===== src/rtl/bp_io_loopback_responder.sv =====
// IO responder for host-only bring-up: serves uncached commands from the FPGA host
// against a scratch register file, a putchar byte FIFO and a getchar input port.
module bp_io_loopback_responder #(
  parameter int                       paddr_width_p      = 40,
  parameter int                       scratch_els_p      = 8,
  parameter logic [paddr_width_p-1:0] scratch_base_p     = 40'h0020_0000,
  parameter logic [paddr_width_p-1:0] putchar_addr_p     = 40'h0010_1000,
  parameter logic [paddr_width_p-1:0] getchar_addr_p     = 40'h0010_0000,
  parameter int                       putchar_fifo_els_p = 4
) (
  input  logic                     clk_i,
  input  logic                     reset_n_i,

  input  logic                     io_cmd_v_i,
  output logic                     io_cmd_ready_and_o,
  input  logic                     io_cmd_wr_i,
  input  logic [1:0]               io_cmd_size_i,
  input  logic [paddr_width_p-1:0] io_cmd_addr_i,
  input  logic [63:0]              io_cmd_data_i,

  output logic                     io_resp_v_o,
  input  logic                     io_resp_yumi_i,
  output logic                     io_resp_wr_o,
  output logic [1:0]               io_resp_size_o,
  output logic [paddr_width_p-1:0] io_resp_addr_o,
  output logic [63:0]              io_resp_data_o,

  output logic [7:0]               char_o,
  output logic                     char_v_o,
  input  logic                     char_yumi_i,

  input  logic [7:0]               char_i,
  input  logic                     char_v_i,
  output logic                     char_yumi_o,

  output logic                     error_o
);

  localparam int idx_w_lp = $clog2(scratch_els_p);
  localparam int ptr_w_lp = $clog2(putchar_fifo_els_p);
  localparam logic [paddr_width_p-1:0] scratch_bytes_lp = paddr_width_p'(8 * scratch_els_p);
  localparam logic [ptr_w_lp:0]        fifo_full_cnt_lp = (ptr_w_lp + 1)'(putchar_fifo_els_p);

  typedef enum logic [1:0] {e_ready, e_exec, e_resp} state_e;

  state_e state_r, state_n;

  logic                     cmd_wr_r;
  logic [1:0]               cmd_size_r;
  logic [paddr_width_p-1:0] cmd_addr_r;
  logic [63:0]              cmd_data_r;
  logic [63:0]              resp_data_r, resp_data_n;
  logic                     error_r;

  logic [63:0] scratch_r [scratch_els_p];

  logic [7:0]          fifo_mem_r [putchar_fifo_els_p];
  logic [ptr_w_lp-1:0] wr_ptr_r, rd_ptr_r;
  logic [ptr_w_lp:0]   count_r;

  logic                     in_exec;
  logic [paddr_width_p-1:0] scratch_off;
  logic                     is_scratch, is_put, is_get, is_unmapped;
  logic [idx_w_lp-1:0]      scratch_idx;
  logic [2:0]               align_mask, byte_off;
  logic [7:0]               size_be, byte_en;
  logic [63:0]              size_dmask, wdata_shifted, rdata;
  logic                     fifo_full, fifo_empty, put_req, push, pop, exec_done;

  assign in_exec     = (state_r == e_exec);
  assign scratch_off = cmd_addr_r - scratch_base_p;
  assign is_scratch  = (cmd_addr_r >= scratch_base_p) && (scratch_off < scratch_bytes_lp);
  assign is_put      = (cmd_addr_r == putchar_addr_p);
  assign is_get      = (cmd_addr_r == getchar_addr_p);
  assign is_unmapped = !is_scratch && !is_put && !is_get;
  assign scratch_idx = scratch_off[3 +: idx_w_lp];

  // Size decides the natural alignment, the byte lanes touched and the read mask
  always_comb begin
    align_mask = 3'b000;
    size_be    = 8'hFF;
    size_dmask = '1;
    case (cmd_size_r)
      2'd0: begin align_mask = 3'b111; size_be = 8'h01; size_dmask = 64'h0000_0000_0000_00FF; end
      2'd1: begin align_mask = 3'b110; size_be = 8'h03; size_dmask = 64'h0000_0000_0000_FFFF; end
      2'd2: begin align_mask = 3'b100; size_be = 8'h0F; size_dmask = 64'h0000_0000_FFFF_FFFF; end
      default: begin align_mask = 3'b000; size_be = 8'hFF; size_dmask = '1; end
    endcase
  end

  assign byte_off      = cmd_addr_r[2:0] & align_mask;
  assign byte_en       = size_be << byte_off;
  assign wdata_shifted = cmd_data_r << {byte_off, 3'b000};
  assign rdata         = (scratch_r[scratch_idx] >> {byte_off, 3'b000}) & size_dmask;

  assign fifo_empty = (count_r == '0);
  assign fifo_full  = (count_r == fifo_full_cnt_lp);
  assign pop        = char_yumi_i && !fifo_empty;
  assign put_req    = in_exec && is_put && cmd_wr_r;
  // A pop in the same cycle frees the slot, so a full FIFO can still accept the push
  assign push       = put_req && (!fifo_full || pop);
  assign exec_done  = !(put_req && !push);

  always_comb begin
    resp_data_n = '0;
    if (!cmd_wr_r) begin
      if (is_scratch)    resp_data_n = rdata;
      else if (is_get)   resp_data_n = char_v_i ? {56'b0, char_i} : '1;
    end
  end

  always_comb begin
    state_n = state_r;
    case (state_r)
      e_ready: if (io_cmd_v_i)     state_n = e_exec;
      e_exec:  if (exec_done)      state_n = e_resp;
      e_resp:  if (io_resp_yumi_i) state_n = e_ready;
      default:                     state_n = e_ready;
    endcase
  end

  always_ff @(posedge clk_i or negedge reset_n_i) begin
    if (!reset_n_i) begin
      state_r     <= e_ready;
      cmd_wr_r    <= 1'b0;
      cmd_size_r  <= '0;
      cmd_addr_r  <= '0;
      cmd_data_r  <= '0;
      resp_data_r <= '0;
      error_r     <= 1'b0;
      for (int i = 0; i < scratch_els_p; i++) scratch_r[i] <= '0;
    end else begin
      state_r <= state_n;
      if (state_r == e_ready && io_cmd_v_i) begin
        cmd_wr_r   <= io_cmd_wr_i;
        cmd_size_r <= io_cmd_size_i;
        cmd_addr_r <= io_cmd_addr_i;
        cmd_data_r <= io_cmd_data_i;
      end
      if (in_exec && exec_done) resp_data_r <= resp_data_n;
      if (in_exec && is_unmapped) error_r <= 1'b1;
      if (in_exec && is_scratch && cmd_wr_r) begin
        for (int b = 0; b < 8; b++)
          if (byte_en[b]) scratch_r[scratch_idx][8*b +: 8] <= wdata_shifted[8*b +: 8];
      end
    end
  end

  // Putchar FIFO: circular buffer; the head slot keeps its old byte after a pop
  always_ff @(posedge clk_i or negedge reset_n_i) begin
    if (!reset_n_i) begin
      wr_ptr_r <= '0;
      rd_ptr_r <= '0;
      count_r  <= '0;
      for (int i = 0; i < putchar_fifo_els_p; i++) fifo_mem_r[i] <= '0;
    end else begin
      if (push) begin
        fifo_mem_r[wr_ptr_r] <= cmd_data_r[7:0];
        wr_ptr_r             <= wr_ptr_r + 1'b1;
      end
      if (pop) rd_ptr_r <= rd_ptr_r + 1'b1;
      case ({push, pop})
        2'b10:   count_r <= count_r + 1'b1;
        2'b01:   count_r <= count_r - 1'b1;
        default: count_r <= count_r;
      endcase
    end
  end

  // Ready is masked by reset so every output reads 0 while reset is held
  assign io_cmd_ready_and_o = (state_r == e_ready) && reset_n_i;
  assign io_resp_v_o        = (state_r == e_resp);
  assign io_resp_wr_o       = cmd_wr_r;
  assign io_resp_size_o     = cmd_size_r;
  assign io_resp_addr_o     = cmd_addr_r;
  assign io_resp_data_o     = resp_data_r;
  assign char_o             = fifo_mem_r[rd_ptr_r];
  assign char_v_o           = !fifo_empty;
  assign char_yumi_o        = in_exec && is_get && !cmd_wr_r && char_v_i;
  assign error_o            = error_r;

endmodule


===== config.mk =====
export PLATFORM = ihp-sg13g2
export DESIGN_NAME = bp_io_loopback_responder
export DESIGN_NICKNAME = d
export VERILOG_FILES = /design/src/rtl/bp_io_loopback_responder.sv
export SDC_FILE = /design/constraint.sdc
export NUM_CORES = 2
export LEC_CHECK = 0
export BUFFER_PORTS_ARGS = -buffer_cell sg13g2_buf_2
export CAP_MARGIN = 25
export CORE_MARGIN = 24
export CORE_UTILIZATION = 60
export CTS_CLUSTER_DIAMETER = 100
export DETAILED_ROUTE_END_ITERATION = 10
export PLACE_DENSITY = 0.91
export SYNTH_ARGS = -nofsm -noshare
export SYNTH_HDL_FRONTEND = slang
export SYNTH_SLANG_ARGS = --single-unit
export TNS_END_PERCENT = 1

===== constraint.sdc =====
create_clock -name clk_i -period 2.59 [get_ports clk_i]
set_input_delay 0.1295 -clock clk_i [delete_from_list [all_inputs] [get_ports clk_i]]
set_output_delay 0.1295 -clock clk_i [all_outputs]
set_load 0.1 [all_outputs]

==> impl_metrics.tcl <==
set metrics [dict create \
    worstPathCellList "buf_1 > nand2_1 > nand2_1 > buf_2 > buf_1 > mux2_1 > a22oi_1 > o21ai_1" \
    worstSetupStartpoint "io_resp_size_o[1]$_DFFE_PN0P_" \
    drv_slew 0 \
    ir_drop_uv 30800 \
    setup_slack_ps -13.7 \
    fin_worst_skew_ps 20.3 \
    io_buffer_count 240 \
    core_mm2 0.108 \
    stdcell_count 3711 \
    reg2reg_from "io_resp_size_o[1]$_DFFE_PN0P_" \
    syn_area_mm2 0.0658 \
    place_area_mm2 0.0675 \
    drtIter0Drc 4379 \
    seq_area_frac_synth_pct 54.0 \
    wire_per_inst_um 51.0 \
    antenna_found_initial 0 \
    ys.flop_type "dfrbpq_1" \
    clkTransAtPathRegs_ps 30 \
    cts_tree "built" \
    hpwl_um 125000 \
    power.density_mw_per_mm2 534 \
    critPathCaptureType "flip-flop" \
    arrival_ps 2760 \
    drc 0 \
    worst-slew-pin-transition_ps 707 \
    finalCritPeriodShare_pct 101 \
    design.die.area_mm2 0.144 \
    ys_top_cells_by_count "dfrbpq_1 (725), mux2_1 (643), nand2_1 (272)" \
    cts_max_level 4 \
    syn_avg_cell_area_um2 20.9 \
    place_congestion 0.565 \
    antenna_cells 0 \
    critical_path_class "flip-flop to flip-flop" \
    maxCapViolCount 0 \
    cts_inserted_buffers 108 \
    die_w_um 379 \
    ant_nets 0 \
    finalCriticalPeriod_ps 2600 \
    firstDrtPassIters 6 \
    min-delay-start "char_i[7]" \
    p_total_mw 39.8 \
    hold_viol 0 \
    wirelength_um 189000 \
    cp_max_fo 8 \
    fmax_mhz 384 \
    power_leakage_nw 2790 \
    grt_max_degree 17 \
    cts_root_buf "buf_16" \
    grt.overflow.total 0 \
    cts.sinks 725 \
    netlist.area_leader.share_pct 54.0 \
    nNetsFinal 3828 \
    status "finished, violations left" \
    grt_pass1_vias 29500 \
    hp-class "input port to flip-flop" \
    dp_slack_ps 267 \
    start_util_pct 61.1 \
    synth.area.top_cells "dfrbpq_1 (54%), mux2_1 (18%), mux4_1 (3.7%), o21ai_1 (3.5%), nand2_1 (3.0%)" \
    viasPerCell 8.49 \
    rows 86 \
    start_kind "flip-flop" \
    critPathBufInv 3 \
    rrSetupSlack_ps -10 \
    io_pins 241 \
    yosysTopAreaCell "dfrbpq_1" \
    grt_setup_unrepaired "yes" \
    layout-drive-gt1-share_pct 11.2 \
    drv_fanout 1 \
    slew_headroom_pct 71.8 \
    clkLatencyLatePin_ps 350 \
    dieHeight_um 379 \
    ys_ff_latch 725 \
    fin_area_mm2 0.0745 \
    crit_slowest_cell "a22oi_1" \
    fill_cells 3887 \
    ys_types 35 \
    violations "max-fanout violations, negative setup slack" \
    grt_pass1_wl_um 267000 \
    grt_usage_pct 16.7 \
    synth.most_common_cell "dfrbpq_1" \
    placedCellCount 3486 \
    finalSetupViolCount 1 \
    clk_path_buf_depth 3 \
    synth_cells 3152 \
    yosys_warnings 1 \
    slowest_delay_ps 530 \
    crit_family "compound AO/OA/AOI/OAI gates" \
    required_ps 2750 \
    nWellTaps 0 \
    vias 31500 \
    syn_nets 3273 \
    area_delta_synth_final_pct 13.1 \
]
==> metrics by stage <==
stage | util, % | hold WS [ps] | TNS (ps)
after floorplan | - | 227 | 0
after global placement | 62.7 | 269 | 0
after detailed placement | 62.7 | 274 | 0
after CTS | 69.1 | 59.8 | 0
after global routing | 69.2 | 61.7 | -91.3
final | 69.2 | 112 | -13.7
==> cell usage in the layout, fill, tap and decap left out, drive strengths merged, types with 4 or more instances in the layout <==
cell type	instances
nand2	274
and2	76
inv	25
mux2	643
nand4	6
nor2	165
nand3b	17
and3	4
buf	821
dfrbpq	725
nor3	25
o21ai	253
xnor2	4
and4	4
a221oi	55
mux4	64
nor2b	49
dlygate4sd3	109
nor4	14
nand2b	39
a21oi	172
or2	14
a21o	12
nand3	28
a22oi	108
==> metal layers <==
layer / part of all wire, % / wire, um / track usage (%) / vias up
Metal2: 42 / 80200 / 39.6 / 15100
Metal4: 16 / 30400 / 4.58 / 279
Metal5: 1.4 / 2590 / 0.354 / -
Metal3: 40 / 76100 / 24.2 / 3282
Metal1: - / - / - / 12900
==> layout make-up <==
type / count / area [um2] / area share, %
Inverter: 25 / 136 / 0.183
Timing Repair Buffer: 816 / 7480 / 10.0
Multi-Input combinational cell: 2031 / 26200 / 35.2
Sequential cell: 725 / 35500 / 47.7
Clock buffer: 114 / 5150 / 6.91
==> worst min-delay path: cells and delay by family <==
kind	cells	cell delay, ps
compound gates	2	160
simple gates	1	60
buf+inv	1	50
==> cell families (layout without fill, tap and decap cells) <==
group	Yosys count	after routing	share of synthesized area, %
compound gates	600	600	9.08
xor+xnor	5	5	0.110
buf+inv	396	955	6.28
flops	725	725	54.0
mux	707	707	21.4
simple gates	719	719	9.14
==> power breakdown <==
part	total, mW	internal, mW	switching (mW)
Sequential	17.1	16.3	0.758
Clock	10.0	6.37	3.64
Combinational	12.7	4.07	8.63
==> repair_timing <==
action	CTS	global route
setup buffers	0	2
gates resized for setup	0	3
hold buffers	109	0
hold endpoints to repair	110	0
setup endpoints to repair	0	16
==> flip-flops by register name (all words and copies together), names as in the netlist <==
register,flops
io_resp_addr_o,40
state_r,2
wr_ptr_r,2
io_resp_size_o,2
cmd_data_r,64
scratch_r,512
rd_ptr_r,2
fifo_mem_r,32
io_resp_data_o,64
error_o,1
count_r,3
io_resp_wr_o,1
==> final timing paths <==
kind,to,cells after the start
max,scratch_r[171]$_DFFE_PN0P_,8
min reg2reg,scratch_r[53]$_DFFE_PN0P_,2
max in group asynchronous,scratch_r[428]$_DFFE_PN0P_,5
max reg2reg,scratch_r[171]$_DFFE_PN0P_,8
min in group asynchronous,cmd_data_r[59]$_DFFE_PN0P_,2
min,io_resp_data_o[7]$_DFFE_PN0P_,4
Note: power is estimated with default switching activity, not from simulation.
